$ cat config.mk
export PLATFORM = ihp-sg13g2
export DESIGN_NAME = imemfifo_ctl
export DESIGN_NICKNAME = d
export VERILOG_FILES = /design/src/rtl/imemfifo_ctl.sv
export SDC_FILE = /design/constraint.sdc
export NUM_CORES = 1
export LEC_CHECK = 0
export BUFFER_PORTS_ARGS = -buffer_cell sg13g2_buf_2
export CORE_MARGIN = 20
export CORE_UTILIZATION = 34
export CTS_CLUSTER_SIZE = 4
export DETAILED_ROUTE_END_ITERATION = 10
export GPL_ROUTABILITY_DRIVEN = 0
export PLACE_DENSITY = 0.58
export REMOVE_ABC_BUFFERS = 1
export SLEW_MARGIN = 15
export SYNTH_ARGS = -nofsm -noshare
export SYNTH_HDL_FRONTEND = slang
export SYNTH_SLANG_ARGS = --single-unit
$ cat constraint.sdc
create_clock -name clk -period 7.31 [get_ports clk]
set_clock_uncertainty 0.2 [all_clocks]
set_input_delay 0 -clock clk [delete_from_list [all_inputs] [get_ports clk]]
set_output_delay 0 -clock clk [all_outputs]
set_load 0.03 [all_outputs]
$ cat src/rtl/imemfifo_ctl.sv
// FIFO controller in front of a registered-port RAM: valid/ready in, valid/ready out,
// with a small skid buffer sized to cover the RAM read latency (WRLAT, RDLAT >= 1).
module imemfifo_ctl #(
    parameter int ADDRBIT = 9,
    parameter int DEPTH   = 512,
    parameter int WIDTH   = 32,
    parameter int WRLAT   = 1,
    parameter int RDLAT   = 2
) (
    input  logic               clk,
    input  logic               rst,
    input  logic               flush,
    input  logic               in_vld,
    output logic               in_rdy,
    input  logic [WIDTH-1:0]   in_dat,
    output logic               out_vld,
    input  logic               out_rdy,
    output logic [WIDTH-1:0]   out_dat,
    output logic [ADDRBIT+1:0] level,
    output logic [ADDRBIT-1:0] mem_wa,
    output logic               mem_we,
    output logic [WIDTH-1:0]   mem_di,
    output logic [ADDRBIT-1:0] mem_ra,
    output logic               mem_re,
    input  logic [WIDTH-1:0]   mem_do
);
    localparam int BUFD = RDLAT + 1;
    localparam int CW   = $clog2(BUFD + 1);
    localparam int OW   = ADDRBIT + 1;
    localparam int LW   = ADDRBIT + 2;
    localparam logic [ADDRBIT-1:0] LAST_A  = ADDRBIT'(DEPTH - 1);
    localparam logic [OW-1:0]      DEPTH_C = OW'(DEPTH);
    localparam logic [CW:0]        BUFD_C  = (CW + 1)'(BUFD);

    logic [ADDRBIT-1:0] wp_r, rp_r, wp_n, rp_n;
    logic [OW-1:0]      occ_r, avail_r, occ_n, avail_n;
    logic [WRLAT-1:0]   wpipe_r, wpipe_n;
    logic [RDLAT-1:0]   rpipe_r, rpipe_n;
    logic [CW-1:0]      outst_r, bufcnt_r, outst_n, bufcnt_n, widx_s;
    logic [CW:0]        inuse_s;
    logic [WIDTH-1:0]   bufm_r [BUFD];
    logic [WIDTH-1:0]   buf_n  [BUFD];
    logic               out_vld_r;
    logic [WIDTH-1:0]   out_dat_r;
    logic [LW-1:0]      level_r, level_n;
    logic               push_s, pop_s, issue_s, ret_s, wexit_s;

    // Handshakes, RAM port drive and read-credit decision.
    always_comb begin
        in_rdy  = (occ_r != DEPTH_C) & ~flush & ~rst;
        push_s  = in_vld & in_rdy;
        pop_s   = out_vld_r & out_rdy;
        wexit_s = wpipe_r[WRLAT-1];
        ret_s   = rpipe_r[RDLAT-1];
        // Reads in flight plus buffered words, after this cycle's pop, must leave a free slot.
        inuse_s = (CW + 1)'(outst_r) + (CW + 1)'(bufcnt_r) - (CW + 1)'(pop_s);
        issue_s = (avail_r != {OW{1'b0}}) & (inuse_s < BUFD_C) & ~flush;
        mem_we  = push_s;
        mem_wa  = wp_r;
        mem_di  = in_dat;
        mem_re  = issue_s;
        mem_ra  = rp_r;
    end

    // Next-state computation for pointers, counters, pulse pipes and the skid buffer.
    always_comb begin
        if (push_s) begin
            wp_n = (wp_r == LAST_A) ? {ADDRBIT{1'b0}} : wp_r + ADDRBIT'(1);
        end else begin
            wp_n = wp_r;
        end
        if (issue_s) begin
            rp_n = (rp_r == LAST_A) ? {ADDRBIT{1'b0}} : rp_r + ADDRBIT'(1);
        end else begin
            rp_n = rp_r;
        end
        occ_n    = occ_r + OW'(push_s) - OW'(issue_s);
        avail_n  = avail_r + OW'(wexit_s) - OW'(issue_s);
        outst_n  = outst_r + CW'(issue_s) - CW'(ret_s);
        bufcnt_n = bufcnt_r + CW'(ret_s) - CW'(pop_s);
        wpipe_n    = wpipe_r << 1'b1;
        wpipe_n[0] = push_s;
        rpipe_n    = rpipe_r << 1'b1;
        rpipe_n[0] = issue_s;
        // Head lives at index 0 so out_dat is a plain register copy of it.
        if (pop_s) begin
            for (int i = 0; i < BUFD - 1; i++) begin
                buf_n[i] = bufm_r[i + 1];
            end
            buf_n[BUFD-1] = bufm_r[BUFD-1];
        end else begin
            for (int i = 0; i < BUFD; i++) begin
                buf_n[i] = bufm_r[i];
            end
        end
        widx_s = bufcnt_r - CW'(pop_s);
        for (int i = 0; i < BUFD; i++) begin
            if (ret_s && (widx_s == CW'(i))) begin
                buf_n[i] = mem_do;
            end else begin
                buf_n[i] = buf_n[i];
            end
        end
        level_n = LW'(occ_n) + LW'(outst_n) + LW'(bufcnt_n);
    end

    // State registers with asynchronous reset and synchronous flush.
    always_ff @(posedge clk or posedge rst) begin
        if (rst) begin
            wp_r      <= {ADDRBIT{1'b0}};
            rp_r      <= {ADDRBIT{1'b0}};
            occ_r     <= {OW{1'b0}};
            avail_r   <= {OW{1'b0}};
            wpipe_r   <= {WRLAT{1'b0}};
            rpipe_r   <= {RDLAT{1'b0}};
            outst_r   <= {CW{1'b0}};
            bufcnt_r  <= {CW{1'b0}};
            out_vld_r <= 1'b0;
            out_dat_r <= {WIDTH{1'b0}};
            level_r   <= {LW{1'b0}};
            for (int i = 0; i < BUFD; i++) bufm_r[i] <= {WIDTH{1'b0}};
        end else if (flush) begin
            wp_r      <= {ADDRBIT{1'b0}};
            rp_r      <= {ADDRBIT{1'b0}};
            occ_r     <= {OW{1'b0}};
            avail_r   <= {OW{1'b0}};
            wpipe_r   <= {WRLAT{1'b0}};
            rpipe_r   <= {RDLAT{1'b0}};
            outst_r   <= {CW{1'b0}};
            bufcnt_r  <= {CW{1'b0}};
            out_vld_r <= 1'b0;
            out_dat_r <= {WIDTH{1'b0}};
            level_r   <= {LW{1'b0}};
            for (int i = 0; i < BUFD; i++) bufm_r[i] <= {WIDTH{1'b0}};
        end else begin
            wp_r      <= wp_n;
            rp_r      <= rp_n;
            occ_r     <= occ_n;
            avail_r   <= avail_n;
            wpipe_r   <= wpipe_n;
            rpipe_r   <= rpipe_n;
            outst_r   <= outst_n;
            bufcnt_r  <= bufcnt_n;
            out_vld_r <= (bufcnt_n != {CW{1'b0}});
            out_dat_r <= buf_n[0];
            level_r   <= level_n;
            for (int i = 0; i < BUFD; i++) bufm_r[i] <= buf_n[i];
        end
    end

    assign out_vld = out_vld_r;
    assign out_dat = out_dat_r;
    assign level   = level_r;
endmodule

==> results.md, run 1 <==
- The flow ran to the end, but the final reports show violations.
- The checks that failed: max-fanout violations.
- In this run the tightest slew margin relative to its limit is 83.2%.
- The net count of the finished layout is 1259.
- For this run, global-route usage on Metal3 was measured as 10.9%.
- Detailed placement ended at an HPWL of 22.7 mm.
- The max-fanout violation count is 1.
- The compound-cell area share of the yosys netlist is 5.46%.
- For flop-to-flop paths, the worst setup slack is 4.48 ns.
- The total overflow left after global routing is 0.
- The setup slack after placement is 4.49 ns.
- The number of buffers created by CTS is 49.
- Final hold analysis gives a worst-case slack of 0.0178 ns.
- The critical path ends at level[7].
- The area fraction in and, or, nand and nor cells after synthesis is 23.5%.
- The synthesis-stage register bit count is 153.
- The floorplan step set the die width to 253 um.
- The die is 253 um tall.
- 0 antenna diodes ended up in the layout.
- For this run, global-route usage on Metal2 was measured as 16.6%.
- The sequential element share of the synthesized area is 48.5%.
- The number of cell instances on the worst register-to-register path is 12.
- The length of routed Metal3 wiring is 14.7 mm.
- In the global route stage, overall resource usage came out at 6.76%.
- The post-cts gate resize count is 0.
- The max-slew violation count came to 0.
- The startpoint of the most critical setup path is bufcnt_r[0].
- The final total negative setup slack is 0 ns.
- The number of global-route vias before repair was 7315.
- The clock root buffer is buf_8.
- Multiplexer cells account for 8.50% of the synthesized area.
- The post-route DRC violation count is 0.
- The largest total area in the synthesized netlist belongs to dfrbpq_1.
- The path class of the tightest hold or removal check is in2reg.
- The wire length per cell is 27.6 um.
- In this run the core area contains 55 standard-cell rows.
- The mean cell area of the mapped netlist is 15.9 um2.
- For this design the static power due to leakage is 1700 nW.
- The I/O pin total is 166.
- Summed over all layers, the routed wires come to 33.0 mm.
- The tap cell instance count is 0.
- The detailed router put a total of 18.0 mm of wire on Metal2.
- The count of endpoints failing setup in the final report is 0.
- The post-route antenna net violation count is 0.
- The proportion of netlist area held by the largest area contributor is 48.5%.
- The total Metal4 wirelength after detailed routing is 271 um.
- Entering global routing, the biggest net connects 17 pins.
- The summed instance area of the synthesized netlist is 15500 um2.
- The worst setup path is captured at a register.
- The fraction of Metal4 tracks used by global routing is 0.0742%.
- Buffers placed on the I/O ports in this run total 101.
- The worst setup path is launched from a register.
- The top fanout value on the critical path is 8.
- The clock latency reported for the late side of the worst-skew pair is 0.37 ns.
- Across all setup checks in the final design, the least slack found is 4.48 ns.
- The most used flip-flop cell after synthesis is dfrbpq_1.
- The number of levels the H-tree was split into is 5.
- The overall via count from detail_route is 6940.
- Yosys attributes the largest share of cell area to dfrbpq_1 49%, nor2_1 9.2%, mux2_1 7.9%.
- The wire length of the first global-routing pass is 51.0 mm.
- The layout cell share with drive strength beyond 1 is 13.6%.
- The die footprint is 64100 um2.
- The netlist uses 39 different library cells.
- For this block, the initial DRC count from the detailed router was 218.
- For this run, the number of Yosys warnings is 1.
- The TritonCTS clock tree is done.
- The minimum clock period is 2.83 ns.
- The critical path is of the reg2reg type.
- Fill cells in the final layout number 2645.
- Derived from the worst setup path, the maximum achievable clock frequency is 0.354 GHz.
- The clock transition at the register clock pins on the worst setup and hold paths after CTS is 0.03 ns.
- The number of antenna violations at the first check in global routing is 0.
- The cell count after synthesis is 971.
- For the pin with the worst max-slew slack, the measured transition is 0.422 ns.
- Setup repair after global routing left no endpoint under its margin.
- The share of the clock period used by the worst path is 38.7%.
- Across the run, the number of max-cap violations was 0.
- The number of failing hold endpoints at the final stage is 0.
- The data required time at the worst endpoint is 7.35 ns.
- After detailed placement, the total cell area comes to 15900 um2.
- The power density of the placed cells is 170 nW/um2.
- For the worst setup path, the data arrival time is 2.87 ns.
- The number of iterations in the first detailed-routing pass is 4.
- In the routed layout, each cell is associated on average with a via count of 5.81.
- The maximum count of clock buffers along a single path is 3.
- VDD sags by at most 6.25 mV.
- The end of the worst register-to-register path is level[7].
- The starting density of the core is 35.0%.
- The clock sink count is 153.
- The area growth from synthesis to layout is 23.9%.
- The beginning of the worst register-to-register path is bufcnt_r[0].
- The finished cells cover 19100 um2.
- The placeable core region is 44200 um2.
- Of the total synthesized cell area, the portion taken by XOR and XNOR cells is 5.54%.
- The dominant combinational cell family by area after synthesis is simple AND/OR/NAND/NOR gates.
- The global routing stage identified its most utilized layer as Metal2.
==> routing by layer <==
metal   part of all wire (%)  vias up
Metal2                    55     3194
Metal4                  0.82        2
Metal3                    45       48
Metal5                 0.048        -
Metal1                     -     3696
==> where the power goes <==
group / internal [mW] / total (mW) / switching [mW]
clock: 0.651 / 0.946 / 0.293
sequential: 1.35 / 1.42 / 0.0737
combinational: 0.396 / 0.885 / 0.489
total: 2.40 / 3.25 / 0.856
==> state kept, by name, summed over array words and instances (netlist names) <==
register and cells:
mem_wa 9, rpipe_r 2, occ_r 10, bufcnt_r 2, wexit_s 1, outst_r 2, level 11, avail_r 10
bufm_r 65, out_dat 31, mem_ra 9, out_vld 1
==> cell usage after synthesis, drive strengths merged, types with 3 or more instances <==
master,count
a22oi,9
inv,17
nand3,19
dfrbpq,153
xnor2,38
nor3,71
a21oi,53
and2,18
or2,8
o21ai,15
nand2,91
nand2b,6
a21o,8
nor2,197
buf,137
nor4,4
xor2,21
and3,9
mux2,70
and4,3
nor2b,11
nand4,8
==> critical path: stages, from the launching register on <==
cell	delay, ns
dfrbpq_1	0.26
mux2_2	0.21
mux2_2	0.13
a221oi_1	0.29
buf_1	0.23
and4_1	0.26
nor2_2	0.06
xnor2_1	0.16
a22oi_1	0.11
o21ai_1	0.33
nand4_1	0.22
a21o_1	0.15
a21oi_2	0.07
==> through the flow <==
step / utilization [%] / total power [mW] / std cells
floorplan: - / 2.05 / 833
global placement: 35.9 / 2.28 / 1032
detailed placement: 35.9 / 2.28 / 1032
CTS: 43.3 / 3.28 / 1194
global route: 43.3 / 3.41 / 1195
finish: 43.3 / 3.25 / 1195
==> repair_timing <==
item                      CTS  global route
setup buffers               0             0
hold endpoints to repair  158             1
hold buffers              106             1
==> kinds of logic after synthesis <==
logic type / Yosys count
AO/OA/AOI/OAI: 86
AND/OR/NAND/NOR: 447
buffers and inverters: 155
multiplexers: 71
XOR/XNOR: 59
flip-flops: 153
==> final cells by class <==
| cell class | instances | area [um2] | area share [%] |
|---|---|---|---|
| multi-input combinational | 663 | 6640 | 34.7 |
| clock buffer | 49 | 1500 | 7.85 |
| sequential | 153 | 7500 | 39.1 |
| timing repair buffer | 306 | 3370 | 17.6 |
| clock inverter | 7 | 38.1 | 0.199 |
| inverter | 17 | 98.0 | 0.512 |
==> cell usage in the layout, fill, tap and decap left out, drive strengths merged, types with 4 or more instances in the layout <==
cell	count
buf	248
nor2	197
dfrbpq	153
dlygate4sd3	107
nand2	91
nor3	71
mux2	70
a21oi	53
xnor2	38
inv	24
xor2	21
nand3	19
and2	18
o21ai	15
nor2b	11
a22oi	9
and3	9
nand4	8
a21o	8
or2	8
nand2b	6
nor4	4
==> worst min-delay path by stage <==
stage	startpoint	to	cells past startpoint
after CTS	mem_do[10]	bufm_r[42]	4
after floorplan	in_dat[0]	mem_di[0]	0
after global placement	in_dat[0]	mem_di[0]	0
final	mem_do[21]	bufm_r[21]	4
after detailed placement	in_dat[0]	mem_di[0]	0
after global routing	mem_do[4]	bufm_r[36]	4
No activity file was read; power rests on OpenSTA's default activity.
==> run 2: changes to the inputs <==
==> constraint.sdc (replaced) <==
create_clock -name clk -period 2.9 [get_ports clk]
set_clock_uncertainty 0.2 [all_clocks]
set_input_delay 0 -clock clk [delete_from_list [all_inputs] [get_ports clk]]
set_output_delay 0 -clock clk [all_outputs]
set_load 0.03 [all_outputs]
==> run 2 against run 1 <==
Effect of this change: the flow still finishes with violations (max-fanout violations); fmax is 7.3% higher; sequential share of layout area decreased by 0.10 points; critical path depth up 2; worst setup slack worse by 4.2 ns; register-to-register slack lost 4.2 ns; critical endpoint unchanged; largest cell class unchanged; largest power group unchanged.
==> results.md, run 2 (same netlist as run 1, synthesis figures left out) <==
- The run finished, with violations left.
- The checks that failed: max-fanout violations.
- The starting density of the core is 35.0%.
- Summed over all failing endpoints, the final setup total negative slack is 0 ns.
- The kind of critical path is reg2reg.
- Clock-pin slew was measured on the worst setup and hold paths at 0.03 ns.
- For the pin with the worst max-slew slack, the measured transition is 0.527 ns.
- The post-route DRC violation count is 0.
- The detailed-routing wirelength on Metal2 is 17.6 mm.
- The number of iterations in the first detailed-routing pass is 4.
- The achievable clock frequency is 0.379 GHz.
- The sum of net half-perimeters after detailed placement is 22.7 mm.
- The biggest cell delay along the critical path is 0.26 ns.
- The detailed-route wire length is 33.2 mm.
- The total Metal4 wirelength after detailed routing is 524 um.
- The average via count per standard cell is 5.85.
- The type of the tightest min-delay check is in2reg.
- The critical path endpoint category is a register.
- The minimum clock period is 2.64 ns.
- In this run, the clock network consumes 29.0% of the power.
- The max-fanout violation count is 1.
- At the worst endpoint, the arrival time is 2.67 ns.
- The number of antenna diodes in the final layout is 0.
- Entering global routing, the biggest net connects 17 pins.
- The number of failing hold endpoints at the final stage is 0.
- The number of filler instances in the final layout is 2628.
- TritonCTS built the clock tree.
- The share of the clock period used by the worst path is 90.9%.
- VDD sags by at most 6.57 mV.
- The signal on the critical path passes through mux2_2 > mux2_2 > a221oi_1 > buf_1 > buf_1 > and4_1 > nor2_2 > xnor2_1 > a22oi_1 > o21ai_1 > buf_2 > nand4_1 > a21o_1 > a21oi_2.
- The overall via count from detail_route is 7024.
- The cell with the biggest individual delay on the critical path is dfrbpq_1.
- The horizontal die dimension is 253 um.
- The power density of the placed cells is 427 nW/um2.
- The die footprint is 64100 um2.
- Sequential cells burn 43.7% of the power.
- The wire length of the first global-routing pass is 51.8 mm.
- The worst slew margin relative to its limit is 79.0%.
- The number of buffers created by CTS is 49.
- The length of routed Metal3 wiring is 15.1 mm.
- The register with the most flip-flops in the layout has 65 of them.
- The logic gate share of total power is 27.3%.
- The number of global-route vias before repair was 7413.
- The largest register by flop count is bufm_r.
- Clock latency on the worst-skew pair, taken at its later pin, is 0.37 ns.
- The I/O pin total is 166.
- In this run switching power makes up 26.1% of total power.
- From synthesis to final layout, the design area changed by 24.2%.
- The worst setup path is launched from a register.
- In this run, the number of DRC markers left after iteration 0 of detailed routing was 269.
- The H-tree generated during clock tree synthesis spans 5 levels.
- In the layout the commonest cells are 196 x nor2_1, 153 x dfrbpq_1, 108 x dlygate4sd3_1, 103 x buf_2, 100 x buf_1.
- During tapcell insertion the tool placed 0 well taps.
- The final worst hold slack is 0.0107 ns.
- In the final layout, the share of cells above drive strength 1 is 13.8%.
- In this run the standard cell core region covers 44200 um2.
- CTS placed an instance of buf_8 at the clock tree root.
- The number of gates resized after CTS was 0.
- Summed over all cells, the static leakage comes to 1700 nW.
- STA puts the critical path data required time at 2.94 ns.
- Setup violations remaining at the end of the flow were counted as 0.
- The library cell used most frequently in the layout, excluding fill and tap cells, is nor2_1.
- The maximum count of clock buffers along a single path is 3.
- The number of placement rows is 55.
- After detailed routing, the average wire length per cell comes to 27.7 um.
- The net switching power is 2.14 mW.
- The net count of the finished layout is 1264.
- The number of max-cap violations is 0.
- In this run the worst path has a maximum fanout of 8.
- Setup repair after global routing left no endpoint under its margin.
- The remaining global-route overflow is 0.
- The port buffer count is 101.
- In this run the remaining antenna-violating nets after routing total 0.
- The floorplan die height is 253 um.
- The max-slew violation count is 0.
- Across every metal layer, demand over resource in global routing totals 6.86%.
- The clock sink count is 153.
- The internal portion of the total power is 6.06 mW.
- The number of antenna violations at the first check in global routing is 0.
==> run 2: layer usage <==
metal,up-vias,GRT usage (%),part of all wire (%)
Metal1,3703,-,-
Metal2,3246,16.2,53
Metal3,73,11.6,46
Metal4,2,0.0405,1.6
Metal5,-,0.0161,0.045
==> run 2: critical path, delay by kind of cell, from the launching register on <==
kind	cells	cell delay, ns
AOI/OAI and AO/OA	5	0.60
xor gates and xnor gates	1	0.16
muxes	2	0.34
DFF	1	0.26
buffers and inverters	3	0.46
and+or+nand+nor	3	0.49
==> run 2: metrics by stage <==
| stage | power [mW] | worst slack [ns] | cells | utilization [%] | cell area [um2] |
|---|---|---|---|---|---|
| 2_1_floorplan | 5.17 | -0.219 | 833 | - | 14200 |
| 3_3_place_gp | 5.74 | 0.240 | 1035 | 35.9 | 15900 |
| 3_5_place_dp | 5.74 | 0.179 | 1035 | 35.9 | 15900 |
| 4_1_cts | 8.25 | 0.143 | 1198 | 43.4 | 19200 |
| 5_1_grt | 8.63 | 0.106 | 1200 | 43.4 | 19200 |
| 6_report | 8.20 | 0.265 | 1200 | 43.4 | 19200 |
==> run 2: cell type report <==
class | count | area [um2] | share of cell area, %
clock inverters | 7 | 38.1 | 0.198
multi-input cells | 663 | 6640 | 34.6
inverters | 17 | 98.0 | 0.510
clock buffers | 49 | 1500 | 7.83
flip-flops and latches | 153 | 7500 | 39.0
repair buffers | 311 | 3420 | 17.8
==> run 2: worst paths after layout <==
path / startpoint / endpoint / slack (ns) / cells past startpoint
max in group asynchronous: rst / bufm_r[34] / 1.53 / 6
min in group asynchronous: rst / avail_r[7] / 0.41 / 4
max: bufcnt_r[0] / level[7] / 0.26 / 14
max reg2reg: bufcnt_r[0] / level[7] / 0.26 / 14
min: mem_do[7] / bufm_r[7] / 0.01 / 4
min reg2reg: rpipe_r[0] / rpipe_r[1] / 0.07 / 1
==> run 2: repair_timing <==
action | CTS | global route
hold buffers | 107 | 1
endpoints found under the hold margin | 158 | 1
setup endpoints to repair | 0 | 2
setup buffers | 0 | 1
==> run 2: power by group through the flow <==
| stage | Combinational, mW | Clock [mW] | Sequential [mW] |
|---|---|---|---|
| after detailed placement | 2.12 | 0 | 3.61 |
| after global placement | 2.13 | 0 | 3.61 |
| after floorplan | 1.40 | 0 | 3.77 |
| after global routing | 2.49 | 2.52 | 3.62 |
| after CTS | 2.25 | 2.42 | 3.59 |
| final | 2.24 | 2.38 | 3.59 |
==> run 3: changes to the inputs <==
--- a/config.mk
+++ b/config.mk
@@ -8,6 +8,7 @@
 export BUFFER_PORTS_ARGS = -buffer_cell sg13g2_buf_2
 export CORE_MARGIN = 20
 export CORE_UTILIZATION = 34
+export CTS_BUF_LIST = sg13g2_buf_8 sg13g2_buf_16
 export CTS_CLUSTER_SIZE = 4
 export DETAILED_ROUTE_END_ITERATION = 10
 export GPL_ROUTABILITY_DRIVEN = 0
==> constraint.sdc (replaced) <==
create_clock -name clk -period 2.9 [get_ports clk]
set_clock_uncertainty 0.2 [all_clocks]
set_input_delay 0.29 -clock clk [delete_from_list [all_inputs] [get_ports clk]]
set_output_delay 0.29 -clock clk [all_outputs]
set_load 0.03 [all_outputs]
==> run 3 against run 2 <==
Effect of this change: the flow still finishes with violations (max-fanout violations); hold slack improved by 0.054 ns; clock power about the same; wire length is 7.9% lower; final area decreased by 6.2%; register-to-register slack lost 0.09 ns; non-clock buffer count fell by 73; cell count down 6.1%; combinational power shrank 2%; clock-buffer cell count unchanged.
==> results.md, run 3 (same netlist as run 1, synthesis figures left out) <==
- The cell with the biggest individual delay on the critical path is a221oi_1.
- In the final design database the tool counted 1191 nets.
- The critical path in this run is classified as reg2reg.
- The flow ran to the end, but the final reports show violations.
- Setup repair after global routing left no endpoint under its margin.
- The number of violations reported at the end of detailed-routing iteration 0 is 216.
- Dividing the detail-routed via count by the number of cells gives 5.99.
- The cts-stage hold buffer count is 32.
- The placeable core region is 44200 um2.
- In the final layout, the multi-input gates occupy 6640 um2.
- The clock root buffer is buf_8.
- The worst slew margin relative to its limit is 81.7%.
- For this configuration, the core starts out at a cell density of 35.0%.
- The maximum count of clock buffers along a single path is 3.
- The number of placement rows is 55.
- Cells fill 40.7% of the core in the end.
- IR analysis of the VDD net gives a maximum drop of 6.53 mV.
- The number of levels the H-tree was split into is 5.
- The end of the worst register-to-register path is level[8].
- The number of buffers created by CTS is 49.
- After clock tree synthesis, the repair step resized 0 gates.
- The number of iterations in the first detailed-routing pass is 4.
- The hold-critical path endpoint is rpipe_r[1].
- Clock-pin slew was measured on the worst setup and hold paths at 0.03 ns.
- The top fanout value on the critical path is 8.
- The worst register-to-register path begins at bufcnt_r[0].
- The max-fanout violation count came to 1.
- The static leakage power is 1750 nW.
- The sequential standard cell area is 7500 um2.
- The origin of the worst min-delay path is rpipe_r[0].
- The tap cell instance count is 0.
- The number of filler instances in the final layout is 2688.
- Final hold analysis gives a worst-case slack of 0.0645 ns.
- The power density of the placed cells is 453 nW/um2.
- The share of the clock period used by the worst path is 94.1%.
- The data required time at the worst endpoint is 2.95 ns.
- Measured along the y axis, the die boundary spans 253 um.
- The number of cell instances on the worst register-to-register path is 13.
- The setup slack after placement is 0.135 ns.
- The minimum clock period is 2.73 ns.
- The critical path goes through mux2_2 > mux2_2 > a221oi_1 > buf_8 > and4_1 > nor2_2 > xnor2_1 > a22oi_1 > o21ai_1 > buf_1 > nand3_1 > xor2_1 > nor2_1.
- The largest single stage delay on the critical path is 0.34 ns.
- The number of max-cap violations is 0.
- STA classifies the critical path endpoint as a register.
- The I/O pin total is 166.
- The die footprint is 64100 um2.
- The port buffer count is 101.
- The number of antenna violations at the first check in global routing was 0.
- CTS saw 153 sinks.
- The tightest min-delay check is of the reg2reg type.
- In the routed design, unresolved DRC markers number 0.
- The largest net degree at the start of global routing is 17.
- In the final layout, the share of cells above drive strength 1 is 14.8%.
- The max-slew violation count is 0.
- Setup violations remaining at the end of the flow were counted as 0.
- For this run, the total global-route usage over all layers was measured as 6.36%.
- The horizontal die dimension is 253 um.
- The sum of net half-perimeters after detailed placement is 23.0 mm.
- The design draws 8.16 mW.
- The number of failing hold endpoints at the final stage came to 0.
- For the pin with the worst max-slew slack, the measured transition is 0.458 ns.
- In this design, the critical path's most frequently occurring cell is mux2_2.
- The remaining global-route overflow is 0.
- The achievable clock frequency is 0.367 GHz.
- STA puts the critical path data arrival time at 2.77 ns.
- The number of flip-flops in the largest register is 65.
- The number of global-route vias before repair is 7063.
- The most frequent standard cell in the layout excluding fill and tap cells is nor2_1.
- The critical path launch point type is a register.
- The worst-case setup margin in the final layout is 0.172 ns.
- The TritonCTS clock tree is done.
- The depth of the worst hold-timing path is 1.
- The number of post-CTS setup repair buffers is 0.
- The top cell types in the final layout, fill and taps aside, are 196 x nor2_1, 153 x dfrbpq_1, 103 x buf_2, 101 x buf_1, 90 x nand2_1.
- The wire length per cell is 27.2 um.
- The area growth from synthesis to layout is 16.5%.
- The clock latency reported for the late side of the worst-skew pair is 0.37 ns.
- The largest register by flop count is bufm_r.
- Detailed routing inserted a total of 6748 vias.
- The detailed-route wire length is 30.6 mm.
- The post-route antenna net violation count is 0.
- The worst-case register-to-register setup slack is 0.17 ns.
- 0 antenna diodes ended up in the layout.
- The checks that failed: max-fanout violations.
- The first global-routing pass estimated 48.2 mm of wire.
-- run 3: report_power, final --
group	internal, mW	switching, mW
Combinational	0.970	1.22
Sequential	3.40	0.188
Clock	1.64	0.745
-- run 3: layout make-up --
| cell class | count | area share (%) |
|---|---|---|
| Clock buffer | 49 | 8.36 |
| Clock inverter | 7 | 0.212 |
| Inverter | 17 | 0.544 |
| Multi-Input combinational cell | 663 | 36.9 |
| Sequential cell | 153 | 41.6 |
| Timing Repair Buffer | 238 | 12.4 |
-- run 3: worst max-delay path by stage --
stage | startpoint | end | slack, ns | cells after the start
floorplan | rst | avail_r[0] | -0.40 | 1
global placement | out_rdy | level[8] | 0.16 | 14
finish | bufcnt_r[0] | level[8] | 0.17 | 13
detailed placement | out_rdy | level[8] | 0.14 | 13
global route | bufcnt_r[0] | level[8] | 0.03 | 13
CTS | bufcnt_r[0] | level[8] | 0.19 | 13
-- run 3: through the flow --
stage / area [um2] / TNS [ns] / std cells
2_1_floorplan: 14200 / -63.17 / 833
3_3_place_gp: 15900 / 0 / 1039
3_5_place_dp: 15900 / 0 / 1039
4_1_cts: 18000 / 0 / 1127
5_1_grt: 18000 / 0 / 1127
6_report: 18000 / 0 / 1127
-- run 3: critical path, delay by kind of cell (launching register included) --
family | cells | cell delay, ns
flip-flops | 1 | 0.26
multiplexers | 2 | 0.35
XOR/XNOR | 2 | 0.29
buffers and inverters | 2 | 0.34
AND/OR/NAND/NOR | 4 | 0.43
AO/OA/AOI/OAI | 3 | 0.73
-- run 3: per-layer routing --
| layer | vias up | global-route usage [%] | routed length, um |
|---|---|---|---|
| Metal1 | 3557 | - | - |
| Metal2 | 3089 | 14.6 | 15600 |
| Metal3 | 78 | 10.9 | 14400 |
| Metal4 | 24 | 0 | 278 |
| Metal5 | - | 0.214 | 342 |
